$ cat src/rtl/cbus_arbiter.sv
// -----------------------------------------------------------------------------
// cbus_arbiter
//
// Shares the single cache-bus port (cbus, toward the cbus-to-AXI converter)
// among NUM_REQ memory clients. The defaults are 0 = I-cache refill,
// 1 = D-cache refill/writeback and 2 = uncached. Arbitration is round-robin,
// and a grant is held for the whole burst. It is released only on the
// last-beat handshake from downstream.
//
// Parameters
//   NUM_REQ  number of requesters (2..8)
//   IDX_W    width of the grant index, derived from NUM_REQ; do not override
//
// Ports
//   clk, reset      rising-edge clock; asynchronous active-high reset
//   ireq_*          per-requester request bundles, packed with requester i at
//                   slice i (valid, is_write, size[3], addr[32], strobe[4],
//                   data[32], len[4] = beats-1)
//   iresp_ready     per-requester beat handshake, only for the granted requester
//   iresp_last      per-requester final-beat flag, only for the granted requester
//   iresp_data      downstream read data, broadcast while a grant is active
//   oreq_*          request fields of the granted requester, toward downstream
//   oresp_ready     downstream beat handshake
//   oresp_last      downstream last-beat flag
//   oresp_data      downstream read data
//   busy            high while a grant is active
//   grant_idx       registered index of the current (or most recent) winner
// -----------------------------------------------------------------------------
module cbus_arbiter #(
  parameter int NUM_REQ = 3,
  parameter int IDX_W   = $clog2(NUM_REQ)
) (
  input  logic                  clk,
  input  logic                  reset,
  input  logic [NUM_REQ-1:0]    ireq_valid,
  input  logic [NUM_REQ-1:0]    ireq_is_write,
  input  logic [NUM_REQ*3-1:0]  ireq_size,
  input  logic [NUM_REQ*32-1:0] ireq_addr,
  input  logic [NUM_REQ*4-1:0]  ireq_strobe,
  input  logic [NUM_REQ*32-1:0] ireq_data,
  input  logic [NUM_REQ*4-1:0]  ireq_len,
  output logic [NUM_REQ-1:0]    iresp_ready,
  output logic [NUM_REQ-1:0]    iresp_last,
  output logic [31:0]           iresp_data,
  output logic                  oreq_valid,
  output logic                  oreq_is_write,
  output logic [2:0]            oreq_size,
  output logic [31:0]           oreq_addr,
  output logic [3:0]            oreq_strobe,
  output logic [31:0]           oreq_data,
  output logic [3:0]            oreq_len,
  input  logic                  oresp_ready,
  input  logic                  oresp_last,
  input  logic [31:0]           oresp_data,
  output logic                  busy,
  output logic [IDX_W-1:0]      grant_idx
);

  typedef enum logic [0:0] {
    IDLE  = 1'b0,
    GRANT = 1'b1
  } state_e;

  localparam logic [IDX_W-1:0] LAST_IDX = IDX_W'(NUM_REQ - 1);

  state_e           state_q, state_d;
  logic [IDX_W-1:0] sel_q, sel_d;
  logic [IDX_W-1:0] ptr_q, ptr_d;

  // ---------------------------------------------------------------------------
  // Unpack the per-requester buses so the output mux can index by requester.
  // ---------------------------------------------------------------------------
  logic [2:0]  req_size   [NUM_REQ];
  logic [31:0] req_addr   [NUM_REQ];
  logic [3:0]  req_strobe [NUM_REQ];
  logic [31:0] req_data   [NUM_REQ];
  logic [3:0]  req_len    [NUM_REQ];

  always_comb begin
    for (int i = 0; i < NUM_REQ; i++) begin
      req_size[i]   = ireq_size[i*3 +: 3];
      req_addr[i]   = ireq_addr[i*32 +: 32];
      req_strobe[i] = ireq_strobe[i*4 +: 4];
      req_data[i]   = ireq_data[i*32 +: 32];
      req_len[i]    = ireq_len[i*4 +: 4];
    end
  end

  // ---------------------------------------------------------------------------
  // Round-robin scan: the first valid requester at or above ptr, wrapping.
  // ptr_q + k is always below 2*NUM_REQ, so one conditional subtract performs
  // the modulo without a divider.
  // ---------------------------------------------------------------------------
  logic             scan_hit;
  logic [IDX_W-1:0] scan_idx;
  logic [IDX_W-1:0] cand_idx;
  int               cand;

  always_comb begin
    // NOTE: every variable written here gets a default first, so no path
    // leaves one unassigned and no latch is inferred.
    scan_hit = 1'b0;
    scan_idx = ptr_q;
    cand     = 0;
    cand_idx = '0;
    for (int k = 0; k < NUM_REQ; k++) begin
      cand = int'(ptr_q) + k;
      if (cand >= NUM_REQ) begin
        cand = cand - NUM_REQ;
      end
      cand_idx = IDX_W'(cand);
      if (!scan_hit && ireq_valid[cand_idx]) begin
        scan_hit = 1'b1;
        scan_idx = cand_idx;
      end
    end
  end

  // A burst ends only on the downstream last-beat handshake.
  logic burst_done;
  assign burst_done = oresp_ready & oresp_last;

  // ---------------------------------------------------------------------------
  // State register
  // ---------------------------------------------------------------------------
  // NOTE: sequential state uses non-blocking assignments, so every flop
  // samples pre-edge values regardless of the statement order.
  always_ff @(posedge clk or posedge reset) begin
    if (reset) begin
      state_q <= IDLE;
      sel_q   <= '0;
      ptr_q   <= '0;
    end else begin
      state_q <= state_d;
      sel_q   <= sel_d;
      ptr_q   <= ptr_d;
    end
  end

  // ---------------------------------------------------------------------------
  // Next-state logic
  // ---------------------------------------------------------------------------
  always_comb begin
    state_d = state_q;
    sel_d   = sel_q;
    ptr_d   = ptr_q;
    case (state_q)
      IDLE: begin
        // Downstream handshakes are meaningless here and are ignored.
        if (scan_hit) begin
          state_d = GRANT;
          sel_d   = scan_idx;
        end
      end
      GRANT: begin
        // No pre-emption: other requesters, and a dropped valid from the
        // winner, do not move the FSM.
        if (burst_done) begin
          state_d = IDLE;
          ptr_d   = (sel_q == LAST_IDX) ? '0 : sel_q + IDX_W'(1);
        end
      end
      default: begin
        state_d = IDLE;
      end
    endcase
  end

  // ---------------------------------------------------------------------------
  // Output logic
  // Every output is zero in IDLE (and therefore during reset). The exception
  // is grant_idx, which always reflects the registered winner. sel_q only
  // ever holds codes below NUM_REQ, so the direct indexing stays in range.
  // ---------------------------------------------------------------------------
  always_comb begin
    busy          = 1'b0;
    oreq_valid    = 1'b0;
    oreq_is_write = 1'b0;
    oreq_size     = '0;
    oreq_addr     = '0;
    oreq_strobe   = '0;
    oreq_data     = '0;
    oreq_len      = '0;
    iresp_ready   = '0;
    iresp_last    = '0;
    iresp_data    = '0;
    grant_idx     = sel_q;
    if (state_q == GRANT) begin
      busy               = 1'b1;
      oreq_valid         = ireq_valid[sel_q];
      oreq_is_write      = ireq_is_write[sel_q];
      oreq_size          = req_size[sel_q];
      oreq_addr          = req_addr[sel_q];
      oreq_strobe        = req_strobe[sel_q];
      oreq_data          = req_data[sel_q];
      oreq_len           = req_len[sel_q];
      iresp_ready[sel_q] = oresp_ready;
      iresp_last[sel_q]  = oresp_last;
      iresp_data         = oresp_data;
    end
  end

endmodule

$ cat config.mk
export PLATFORM = asap7
export DESIGN_NAME = cbus_arbiter
export DESIGN_NICKNAME = d
export VERILOG_FILES = /design/src/rtl/cbus_arbiter.sv
export SDC_FILE = /design/constraint.sdc
export NUM_CORES = 1
export LEC_CHECK = 0
export BUFFER_PORTS_ARGS = -buffer_cell BUFx2_ASAP7_75t_R
export CAP_MARGIN = 25
export CORE_ASPECT_RATIO = 1.2
export CORE_MARGIN = 1
export CORE_UTILIZATION = 34
export CORNER = BC
export CTS_CLUSTER_DIAMETER = 25
export DETAILED_ROUTE_END_ITERATION = 16
export PLACE_DENSITY = 0.86
export SLEW_MARGIN = 30
export SYNTH_ARGS = -nofsm -noshare
export SYNTH_HDL_FRONTEND = slang
export SYNTH_SLANG_ARGS = --single-unit
$ cat constraint.sdc
# times in ps, capacitances in fF
create_clock -name clk -period 155 [get_ports clk]
set_input_delay 15.5 -clock clk [delete_from_list [all_inputs] [get_ports clk]]
set_output_delay 15.5 -clock clk [all_outputs]
set_load 2 [all_outputs]
==> qor_table.md, run 1 <==
| Metric | Reported | Unit |
|:---|:---|:---|
| Power density relative to cell area | 25600 | nW/um^2 |
| Critical path arrival | 205 | ps |
| Ports | 385 | - |
| Total cell area at the placement stage | 73.2 | sq um |
| Status | finished, violations left | - |
| Number of cells in the finished layout apart from fillers | 920 | - |
| Total number of vias | 6129 | - |
| Fraction of post-synthesis cell area in the top cell type by area | 0.367 | - |
| Area taken by multi-input logic gates | 38.6 | sq um |
| Sequential area share after synthesis | 0.0440 | - |
| Total Die Area | 176 | sq um |
| Hold crit path type | primary input to flop | - |
| Pins over their slew limit | 0 | - |
| Count of warnings emitted by yosys | 1 | - |
| CTS H-Tree Depth | 1 | - |
| N_diodes | 0 | - |
| Compound-Gate Fraction of Synth Area | 0.413 | - |
| Fmax | 4540 | MHz |
| Pin count of the biggest net entering global routing | 31 | - |
| Area of the core | 124 | sq um |
| Dpl hpwl | 1640 | um |
| Worst clock skew | 1.38 | ps |
| XOR/XNOR Fraction of Synth Area | 0 | - |
| Worst hold path startpoint | oresp_ready | - |
| Crit path largest cell delay | 48 | ps |
| RSZ-0062 raised after global routing | yes | - |
| Initial DRT Pass Iterations | 3 | - |
| Proportion of layout cells with a drive suffix above 1 | 0.789 | - |
| Wire per inst | 2.46 | um |
| Clock tree root buffer cell | BUFx4_ASAP7_75t_R | - |
| Final Hold Viols | 0 | - |
| TritonCTS buffer count | 3 | - |
| Number of nets in the finished design | 1098 | - |
| Area grow syn2layout | 95.0 | % |
| Cell type group with the largest total delay on the critical path | buffers and inverters | - |
| Count of cells along the worst hold path | 3 | - |
| Crit path launch | grant_idx[0] | - |
| Largest area contributor in the netlist | AND2x2_ASAP7_75t_R | - |
| Fill cells | 573 | - |
| Total global routing track utilization | 0.145 | - |
| Mean instance size in the synthesized netlist | 0.101 | sq um |
| Number of standard cells after synthesis | 427 | - |
| Slowest-stage cell, CP | DFFASRHQNx1_ASAP7_75t_R | - |
| Static Leakage | 0.0632 | uW |
| Clock latency reported for the late side of the worst-skew pair | 34 | ps |
| 1st-iter DRT viols | 96 | - |
| Worst IR drop on VDD | 8.67 | mV |
| Cell area after synthesis | 43.1 | sq um |
| Element type at the critical path end | output port | - |
| Setup slack of the worst register-to-register path | -13 | ps |
| X dimension of the die | 12.3 | um |
| Final WS setup | -65.2 | ps |
| Violated checks | negative setup slack | - |
| Share of synthesized cell area in full adder, half adder and majority cells | 0.00304 | - |
| Area taken by flip-flops and latches | 1.90 | sq um |
| Crit Path Class | flop to output port | - |
| Initial core utilization | 0.348 | - |
| Register-to-Register Path Depth | 7 | - |
| CP Cell Sequence | BUFx6f -> BUFx6f -> AND2x2 -> AO21x1 -> AO22x1 -> AND2x2 -> BUFx2 | - |
| Data required time of the critical path | 140 | ps |
| End point of the worst hold path | state_q | - |
| #FFs+latches synth | 5 | - |
| Worst-path clk slew | 9 | ps |
| Actual transition at the worst max-transition pin | 43.6 | ps |
| Setup Slack @ Placement | -25.7 | ps |
| Vias in the first global route | 5873 | - |
| Clock tree buffer depth | 2 | - |
| Endpoint of the lowest-slack register-to-register path | ptr_q[0] | - |
| Part of the cycle the worst path needs | 1.42 | - |
| Final instance area | 84.0 | sq um |
| Final Wtd Congestion | 0.616 | - |
| Max Cap Violations | 0 | - |
| Utilization after layout | 0.678 | - |
| Crit path buffers/inverters | 3 | - |
| Combinational family with the most area after synthesis | simple AND/OR/NAND/NOR gates | - |
| TritonCTS clock tree | built | - |
| Wire length of the first global-routing pass | 3240 | um |
| Simple logic cell fraction of the synthesized area | 0.430 | - |
| GR Overflow Total | 0 | - |
| Finish-stage setup viols | 119 | - |
| R2r startpoint | state_q | - |
| Headroom to the max-slew limit | 0.864 | - |
| Number of vias per cell | 6.66 | - |
| Clock net sink count | 5 | - |
| Count of input and output buffers | 384 | - |
| Setup TNS | -5486 | ps |
| Vert. Die Dim | 14.3 | um |
| Number of distinct library cells after synthesis | 22 | - |
| Final antenna-violating net count | 0 | - |
| Drt drc | 0 | - |
| Kind of start point of the critical path | flop | - |
| Number of standard-cell rows in the floorplan | 45 | - |
| Min cycle time layout | 220 | ps |
| Critical-path maximum fanout | 9 | - |
| Leading post-synthesis cells by cell area | AND2x2_ASAP7_75t_R 37%, AO22x1_ASAP7_75t_R 20%, AO21x1_ASAP7_75t_R 16% | - |
| Final routed wirelength across all metal layers | 2270 | um |
| Inst Count DP | 891 | - |
## tightest hold or removal path: stages
cell                 delay, ps
BUFx2_ASAP7_75t_R           15
NAND2x1_ASAP7_75t_R         10
OA21x2_ASAP7_75t_R          13
## Yosys cell counts, drive strengths merged
master,number
BUF,46
OA21,4
OR3,2
AND4,1
AO22,77
AO21,79
TIEHI,1
NAND2,2
MAJ,1
INV,8
AND3,6
AOI21,2
DFFASRHQN,5
OR4,1
AND2,192
## where the power goes
part           total, uW  leakage, uW  switching [uW]  internal [uW]
sequential          66.2     0.000584            9.56           56.6
combinational       1970       0.0622             784           1190
clock                113     0.000457            23.5           89.0
total               2150       0.0632             817           1330
## area by class of cell
cell class                      count  share of cell area
Clock buffer                        4             0.00642
Inverter                            8             0.00521
Multi-Input combinational cell    367               0.460
Sequential cell                     5              0.0226
Tap cell                           90              0.0312
Tie cell                            5             0.00260
Timing Repair Buffer              441               0.472
## how the worst max path moves through the flow
| stage | end | slack (ps) | cells past startpoint |
|---|---|---|---|
| 6_report | oreq_is_write | -65 | 7 |
| 3_5_place_dp | oreq_is_write | -26 | 7 |
| 4_1_cts | oreq_strobe[3] | -61 | 7 |
| 3_3_place_gp | oreq_is_write | -23 | 7 |
| 5_1_grt | oreq_data[1] | -68 | 7 |
| 2_1_floorplan | oreq_data[24] | -12 | 6 |
## cells in the final DEF, fill, tap and decap left out
cell and n:
AND2x2_ASAP7_75t_R 144, AND2x4_ASAP7_75t_R 48, AND3x1_ASAP7_75t_R 6, AND4x1_ASAP7_75t_R 1, AO21x1_ASAP7_75t_R 79, AO22x1_ASAP7_75t_R 66, AO22x2_ASAP7_75t_R 11, AOI21x1_ASAP7_75t_R 2
BUFx12_ASAP7_75t_R 1, BUFx12f_ASAP7_75t_R 11, BUFx2_ASAP7_75t_R 319, BUFx3_ASAP7_75t_R 44, BUFx4_ASAP7_75t_R 4, BUFx4f_ASAP7_75t_R 1, BUFx6f_ASAP7_75t_R 65, DFFASRHQNx1_ASAP7_75t_R 5
INVx1_ASAP7_75t_R 6, INVx3_ASAP7_75t_R 1, INVx5_ASAP7_75t_R 1, MAJx2_ASAP7_75t_R 1, NAND2x1_ASAP7_75t_R 2, OA21x2_ASAP7_75t_R 4, OR3x1_ASAP7_75t_R 2, OR4x1_ASAP7_75t_R 1
TIEHIx1_ASAP7_75t_R 5
## layer usage
metal	wire length, um	global-route usage
M5	215	0.0747
M2	626	0.269
M3	1020	0.285
M7	0	0
M4	404	0.0843
M6	0	0
## kinds of logic (layout without fill, tap and decap cells)
group,Yosys count,count (layout)
and+or+nand+nor,204,204
buffers and inverters,54,453
AOI/OAI and AO/OA,162,162
adders and majority gates,1,1
DFF,5,5
other,1,5
## stage by stage
step | power [uW] | hold slack [ps]
after floorplan | 1270 | 13.3
after global placement | 1760 | 24.5
after detailed placement | 1770 | 24.5
after CTS | 2060 | 6.22
after global routing | 2210 | 6.79
final | 2150 | 7.59
## flip-flops by register name (all words and copies together), names as in the netlist
signal / count
grant_idx: 2
ptr_q: 2
state_q: 1
## timing repair
item / 4_1_cts / 5_1_grt
setup buffers: 9 / 3
hold endpoints to repair: 5 / 0
hold buffers: 2 / 0
resized for setup: 197 / 44
setup endpoints to repair: 117 / 120
cloned: 12 / 1
pin swaps: 5 / 2
No activity file was read; power rests on OpenSTA's default activity.
==> run 2: changes to the inputs <==
--- a/config.mk
+++ b/config.mk
@@ -6,10 +6,12 @@
 export NUM_CORES = 1
 export LEC_CHECK = 0
 export BUFFER_PORTS_ARGS = -buffer_cell BUFx2_ASAP7_75t_R
-export CAP_MARGIN = 25
+export CAP_MARGIN = 20
+export CELL_PAD_IN_SITES_DETAIL_PLACEMENT = 1
+export CELL_PAD_IN_SITES_GLOBAL_PLACEMENT = 2
 export CORE_ASPECT_RATIO = 1.2
 export CORE_MARGIN = 1
-export CORE_UTILIZATION = 34
+export CORE_UTILIZATION = 16
 export CORNER = BC
 export CTS_CLUSTER_DIAMETER = 25
 export DETAILED_ROUTE_END_ITERATION = 16
==> qor_table.md, run 2 (same netlist as run 1, synthesis figures left out) <==
| Metric | Reported | Unit | Delta |
|:---|:---|:---|:---|
| Min cycle time layout | 225 | ps | was 220 ps |
| Total length of routed M3 wires | 1060 | um | was 1020 um |
| CTS H-Tree Depth | 1 | - | unchanged |
| Status | finished, violations left | - | unchanged |
| TritonCTS clock tree | built | - | unchanged |
| Internal portion of total power | 1420 | uW | was 1330 uW |
| Power share of the sequential group | 0.030 | - | was 0.031 |
| Initial core utilization | 0.162 | - | was 0.348 |
| Crit path largest cell delay | 50 | ps | was 48 ps |
| Clock latency reported for the late side of the worst-skew pair | 33 | ps | was 34 ps |
| Data required time of the critical path | 140 | ps | about the same |
| Pin count of the biggest net entering global routing | 26 | - | was 31 |
| Worst-path clk slew | 8 | ps | was 9 ps |
| Number of vias per cell | 6.05 | - | was 6.66 |
| Inst Count DP | 938 | - | was 891 |
| Wire length on M2 | 774 | um | was 626 um |
| Crit path buffers/inverters | 3 | - | unchanged |
| Element type at the critical path end | output port | - | unchanged |
| Vias in the first global route | 6063 | - | was 5873 |
| Clk network pwr share | 0.032 | - | was 0.052 |
| Number of standard-cell rows in the floorplan | 66 | - | was 45 |
| RSZ-0062 raised after global routing | yes | - | unchanged |
| Initial DRT Pass Iterations | 4 | - | was 3 |
| Setup slack of the worst register-to-register path | -11 | ps | was -13 ps |
| Vert. Die Dim | 20.0 | um | was 14.3 um |
| Fill cells | 1683 | - | was 573 |
| Fmax | 4440 | MHz | was 4540 MHz |
| Hold crit path type | primary input to flop | - | unchanged |
| Portion of total power attributed to combinational logic | 0.938 | - | was 0.917 |
| Proportion of layout cells with a drive suffix above 1 | 0.791 | - | was 0.789 |
| Critical-path maximum fanout | 25 | - | was 9 |
| N_diodes | 0 | - | unchanged |
| Final routed wirelength across all metal layers | 2410 | um | was 2270 um |
| Total number of vias | 5864 | - | was 6129 |
| Switching share of power | 0.372 | - | was 0.380 |
| Worst IR drop on VDD | 3.94 | mV | was 8.67 mV |
| Headroom to the max-slew limit | 0.900 | - | was 0.864 |
| Clock tree root buffer cell | BUFx4_ASAP7_75t_R | - | unchanged |
| TritonCTS buffer count | 3 | - | unchanged |
| Number of nets in the finished design | 1105 | - | was 1098 |
| 1st-iter DRT viols | 37 | - | was 96 |
| Max Cap Violations | 0 | - | unchanged |
| GR Overflow Total | 0 | - | unchanged |
| Total global routing track utilization | 0.0794 | - | was 0.145 |
| Total cell area at the placement stage | 75.4 | sq um | was 73.2 sq um |
| Ports | 385 | - | unchanged |
| Drt drc | 0 | - | unchanged |
| Pins over their slew limit | 0 | - | unchanged |
| Utilization after layout | 0.333 | - | was 0.678 |
| Wire per inst | 2.49 | um | was 2.46 um |
| Final WS setup | -70.4 | ps | was -65.2 ps |
| Violated checks | negative setup slack | - | unchanged |
| Final Hold Viols | 0 | - | unchanged |
| Clock net sink count | 5 | - | unchanged |
| Count of input and output buffers | 384 | - | unchanged |
| Static Leakage | 0.0672 | uW | was 0.0632 uW |
| Area of the core | 266 | sq um | was 124 sq um |
| Number of cells in the finished layout apart from fillers | 969 | - | was 920 |
| Actual transition at the worst max-transition pin | 32.0 | ps | was 43.6 ps |
| CP Cell Sequence | BUFx6f -> AND2x4 -> BUFx12f -> AO22x1 -> AND2x2 -> BUFx2 | - | was BUFx6f -> BUFx6f -> AND2x2 -> AO21x1 -> AO22x1 -> AND2x2 -> BUFx2 |
| Commonest non-fill, non-tap cell in the layout | BUFx2_ASAP7_75t_R | - | unchanged |
| Total Die Area | 339 | sq um | was 176 sq um |
| Worst hold slack across all endpoints | 6.89 | ps | was 7.59 ps |
| Worst clock skew | 0.550 | ps | was 1.38 ps |
| Clock tree buffer depth | 2 | - | unchanged |
| Crit Path Class | flop to output port | - | unchanged |
| Highest-count cells in the layout ignoring fill and taps | 297 x BUFx2_ASAP7_75t_R, 125 x AND2x2_ASAP7_75t_R, 79 x AO21x1_ASAP7_75t_R, 70 x BUFx6f_ASAP7_75t_R, 67 x AND2x4_ASAP7_75t_R | - | was 319 x BUFx2_ASAP7_75t_R, 144 x AND2x2_ASAP7_75t_R, 79 x AO21x1_ASAP7_75t_R, 66 x AO22x1_ASAP7_75t_R, 65 x BUFx6f_ASAP7_75t_R |
| X dimension of the die | 17.0 | um | was 12.3 um |
| Critical path arrival | 210 | ps | was 205 ps |
| Area grow syn2layout | 105 | % | was 95.0% |
| R2r startpoint | grant_idx[0] | - | was state_q |
| Final Wtd Congestion | 0.585 | - | was 0.616 |
| Dpl hpwl | 1900 | um | was 1640 um |
| Power density relative to cell area | 25600 | nW/um^2 | about the same |
| Worst hold path startpoint | oresp_ready | - | unchanged |
| Crit path launch | grant_idx[0] | - | unchanged |
| Kind of start point of the critical path | flop | - | unchanged |
| Final antenna-violating net count | 0 | - | unchanged |
| Total length of routed M4 wires | 265 | um | was 404 um |
| Sw Pwr | 842 | uW | was 817 uW |
| Part of the cycle the worst path needs | 1.45 | - | was 1.42 |
| Cell type group with the largest total delay on the critical path | buffers and inverters | - | unchanged |
| Wire length of the first global-routing pass | 3400 | um | was 3240 um |
| Slowest-stage cell, CP | DFFASRHQNx1_ASAP7_75t_R | - | unchanged |
| Finish-stage setup viols | 119 | - | unchanged |
| Final instance area | 88.5 | sq um | was 84.0 sq um |
[run 2: changes by cell type in the layout (fill, tap and decap cells not counted), moves of 4 or more]
cell / before / now
AND2x2_ASAP7_75t_R: 144 / 125
BUFx3_ASAP7_75t_R: 44 / 59
BUFx4f_ASAP7_75t_R: 1 / 5
BUFx6f_ASAP7_75t_R: 65 / 70
BUFx2_ASAP7_75t_R: 319 / 297
AND2x4_ASAP7_75t_R: 48 / 67
BUFx12f_ASAP7_75t_R: 11 / 16
[run 2: power by group through the flow]
stage	Combinational (uW)	Clock, uW	Sequential (uW)
final	2120	72.5	67.1
after CTS	2060	73.3	67.2
after floorplan	1210	0	67.2
after global placement	1760	0	66.5
after global routing	2210	76.5	67.9
after detailed placement	1760	0	66.7
[run 2: area by class of cell]
cell class,count,area [sq um],area share
multi-input cells,367,39.7,0.449
clock buffers,4,0.379,0.00428
flip-flops and latches,5,1.90,0.0214
tie cells,5,0.219,0.00247
repair buffers,448,41.9,0.474
inverters,8,0.467,0.00527
well taps,132,3.85,0.0435
[run 2: final timing paths]
path                                  to  cells after the start
setup / recovery           oreq_data[11]                      6
hold / removal                   state_q                      3
hold reg to reg                 ptr_q[1]                      2
setup reg to reg                ptr_q[1]                      6
max in group asynchronous   grant_idx[0]                      4
min in group asynchronous   grant_idx[1]                      4
[run 2: per-layer routing]
metal / vias to the layer above / global-route usage / share of wire
M3: 471 / 0.151 / 0.44
M6: 2 / 0 / 0
M5: 2 / 0.0584 / 0.13
M4: 250 / 0.0389 / 0.11
M7: - / 0 / 0
M1: 2292 / - / -
M2: 2847 / 0.143 / 0.32
[run 2: worst register-to-register path, stage by stage, from the launching register on]
cell,delay [ps]
DFFASRHQNx1_ASAP7_75t_R,50
BUFx6f_ASAP7_75t_R,24
INVx8_ASAP7_75t_R,14
BUFx6f_ASAP7_75t_R,21
AND2x2_ASAP7_75t_R,18
AND2x2_ASAP7_75t_R,15
AO21x1_ASAP7_75t_R,11
[run 2: through the flow]
step / TNS, ps / setup slack [ps] / power, uW
global route: -6727 / -77.0 / 2350
global placement: -2364 / -33.3 / 1820
floorplan: -832 / -11.8 / 1270
detailed placement: -2412 / -34.3 / 1830
CTS: -5990 / -67.3 / 2200
finish: -6031 / -70.4 / 2260
[run 2: timing repair]
action / in CTS / in global routing
setup endpoints to repair: 118 / 119
gates resized for setup: 206 / 90
hold buffers: 2 / 0
cloned: 11 / 5
setup buffers: 10 / 0
pin swaps: 28 / 25
endpoints found under the hold margin: 5 / 0
==> run 3: changes to the inputs <==
--- a/config.mk
+++ b/config.mk
@@ -15,7 +15,7 @@
 export CORNER = BC
 export CTS_CLUSTER_DIAMETER = 25
 export DETAILED_ROUTE_END_ITERATION = 16
-export PLACE_DENSITY = 0.86
+export PLACE_DENSITY_LB_ADDON = 0.1
 export SLEW_MARGIN = 30
 export SYNTH_ARGS = -nofsm -noshare
 export SYNTH_HDL_FRONTEND = slang
==> qor_table.md, run 3 (same netlist as run 1, synthesis figures left out) <==
| Metric | Reported | Unit | Delta |
|:---|:---|:---|:---|
| Final WS setup | -60.8 | ps | was -70.4 ps |
| Worst hold path startpoint | oresp_ready | - | unchanged |
| Pin count of the biggest net entering global routing | 33 | - | was 26 |
| Clock tree root buffer cell | BUFx4_ASAP7_75t_R | - | unchanged |
| RSZ-0062 raised after global routing | yes | - | unchanged |
| Total global routing track utilization | 0.0834 | - | was 0.0794 |
| Min cycle time layout | 216 | ps | was 225 ps |
| Worst IR drop on VDD | 4.46 | mV | was 3.94 mV |
| Area of the core | 266 | sq um | unchanged |
| Drt drc | 0 | - | unchanged |
| Area grow syn2layout | 98.3 | % | was 105% |
| Critical path arrival | 200 | ps | was 210 ps |
| Violated checks | negative setup slack | - | unchanged |
| Final routed wirelength across all metal layers | 2520 | um | was 2410 um |
| Critical-path maximum fanout | 8 | - | was 25 |
| Wire length of the first global-routing pass | 3540 | um | was 3400 um |
| Number of nets in the finished design | 1106 | - | was 1105 |
| Setup slack of the worst register-to-register path | -2 | ps | was -11 ps |
| Number of vias per cell | 6.12 | - | was 6.05 |
| CTS H-Tree Depth | 1 | - | unchanged |
| Vias in the first global route | 6092 | - | was 6063 |
| Final Hold Viols | 0 | - | unchanged |
| Fmax | 4630 | MHz | was 4440 MHz |
| Ports | 385 | - | unchanged |
| Total number of vias | 5936 | - | was 5864 |
| X dimension of the die | 17.0 | um | unchanged |
| Worst clock skew | 0.654 | ps | was 0.550 ps |
| Wire per inst | 2.59 | um | was 2.49 um |
| Number of standard-cell rows in the floorplan | 66 | - | unchanged |
| R2r startpoint | grant_idx[0] | - | unchanged |
| Proportion of layout cells with a drive suffix above 1 | 0.794 | - | was 0.791 |
| Dpl hpwl | 2020 | um | was 1900 um |
| Commonest non-fill, non-tap cell in the layout | BUFx2_ASAP7_75t_R | - | unchanged |
| Final antenna-violating net count | 0 | - | unchanged |
| Data required time of the critical path | 140 | ps | about the same |
| Setup Slack @ Placement | -28.9 | ps | was -34.3 ps |
| TritonCTS clock tree | built | - | unchanged |
| Final Wtd Congestion | 0.576 | - | was 0.585 |
| Count of cells along the worst hold path | 3 | - | unchanged |
| Pins over their slew limit | 0 | - | unchanged |
| TritonCTS buffer count | 3 | - | unchanged |
| Actual transition at the worst max-transition pin | 45.5 | ps | was 32.0 ps |
| Headroom to the max-slew limit | 0.858 | - | was 0.900 |
| Finish-stage setup viols | 118 | - | was 119 |
| Kind of start point of the critical path | flop | - | unchanged |
| Status | finished, violations left | - | unchanged |
| Total Die Area | 339 | sq um | unchanged |
| 1st-iter DRT viols | 53 | - | was 37 |
| Clock latency reported for the late side of the worst-skew pair | 34 | ps | was 33 ps |
| Max Cap Violations | 0 | - | unchanged |
| GR Overflow Total | 0 | - | unchanged |
| Count of input and output buffers | 384 | - | unchanged |
| Highest-count cells in the layout ignoring fill and taps | 345 x BUFx2_ASAP7_75t_R, 149 x AND2x2_ASAP7_75t_R, 79 x AO21x1_ASAP7_75t_R, 64 x AO22x1_ASAP7_75t_R, 60 x BUFx6f_ASAP7_75t_R | - | was 297 x BUFx2_ASAP7_75t_R, 125 x AND2x2_ASAP7_75t_R, 79 x AO21x1_ASAP7_75t_R, 70 x BUFx6f_ASAP7_75t_R, 67 x AND2x4_ASAP7_75t_R |
| Clock tree buffer depth | 2 | - | unchanged |
| Power density relative to cell area | 24900 | nW/um^2 | was 25600 nW/um^2 |
| Clock net sink count | 5 | - | unchanged |
| End point of the worst hold path | state_q | - | unchanged |
| Register-to-Register Path Depth | 6 | - | unchanged |
| Endpoint of the lowest-slack register-to-register path | ptr_q[1] | - | unchanged |
| Initial DRT Pass Iterations | 2 | - | was 4 |
| Initial core utilization | 0.162 | - | unchanged |
| Vert. Die Dim | 20.0 | um | unchanged |
| Static Leakage | 0.0634 | uW | was 0.0672 uW |
| N_diodes | 0 | - | unchanged |
| Part of the cycle the worst path needs | 1.39 | - | was 1.45 |
| Element type at the critical path end | output port | - | unchanged |
| Worst-path clk slew | 8 | ps | about the same |
| Setup TNS | -5641 | ps | was -6031 ps |
| Crit Path Class | flop to output port | - | unchanged |
| Worst hold slack across all endpoints | 8.73 | ps | was 6.89 ps |
| Hold crit path type | primary input to flop | - | unchanged |
[run 3: cell count changes in the layout (fill, tap and decap cells not counted), sizes merged]
cell and delta:
BUF +1
[run 3: layer usage]
| metal | wire (um) | vias up | global-route usage |
|---|---|---|---|
| M1 | - | 2294 | - |
| M2 | 841 | 2868 | 0.157 |
| M4 | 287 | 275 | 0.0388 |
| M6 | 0 | 0 | 0 |
| M3 | 1030 | 499 | 0.150 |
| M5 | 361 | 0 | 0.0674 |
| M7 | 0 | - | 0 |
[run 3: area by class of cell]
class	instances	area, sq um
tap	132	3.85
timing repair buffer	449	40.3
fill	1708	180
tie	5	0.219
clock buffer	4	0.379
sequential	5	1.90
inverter	8	0.423
multi-input combinational	367	38.4
[run 3: timing repair]
| action | CTS | global route |
|---|---|---|
| resized for setup | 63 | 138 |
| setup buffers | 6 | 12 |
| pin swaps | 3 | 3 |
| hold buffers | 2 | 0 |
| setup endpoints to repair | 118 | 118 |
| cloned | 9 | 6 |
| endpoints found under the hold margin | 5 | 0 |
[run 3: worst max-delay path by stage]
stage                       from             end  slack, ps  depth (start not counted)
floorplan           grant_idx[0]   oreq_data[24]        -12                          6
global placement    grant_idx[0]   oreq_addr[17]        -28                          6
detailed placement  grant_idx[0]   oreq_addr[27]        -29                          6
CTS                 grant_idx[0]  oreq_strobe[2]        -62                          7
global route        grant_idx[0]   oreq_data[31]        -69                          7
finish              grant_idx[0]   oreq_data[13]        -61                          7
[run 3: through the flow]
stage | area (sq um) | util | cells | total power, uW
floorplan | 43.3 | - | 431 | 1270
global placement | 74.6 | 0.281 | 932 | 1810
detailed placement | 74.6 | 0.281 | 932 | 1820
CTS | 78.5 | 0.295 | 953 | 2010
global route | 85.5 | 0.322 | 970 | 2230
finish | 85.5 | 0.322 | 970 | 2130
[run 3: critical path, cell delays in order (launching register included)]
cell and delay (ps):
DFFASRHQNx1_ASAP7_75t_R 44, BUFx6f_ASAP7_75t_R 21, BUFx4f_ASAP7_75t_R 18, AND2x2_ASAP7_75t_R 17, AO21x1_ASAP7_75t_R 14, AO22x1_ASAP7_75t_R 19, AND2x2_ASAP7_75t_R 14, BUFx2_ASAP7_75t_R 15
[run 3: report_power, final]
part	switching (uW)	leakage [uW]	internal, uW	total, uW
Combinational	790	0.0625	1200	1990
Clock	19.4	0.000272	54.0	73.4
Sequential	8.59	0.000584	56.7	65.3
Total	818	0.0634	1310	2130
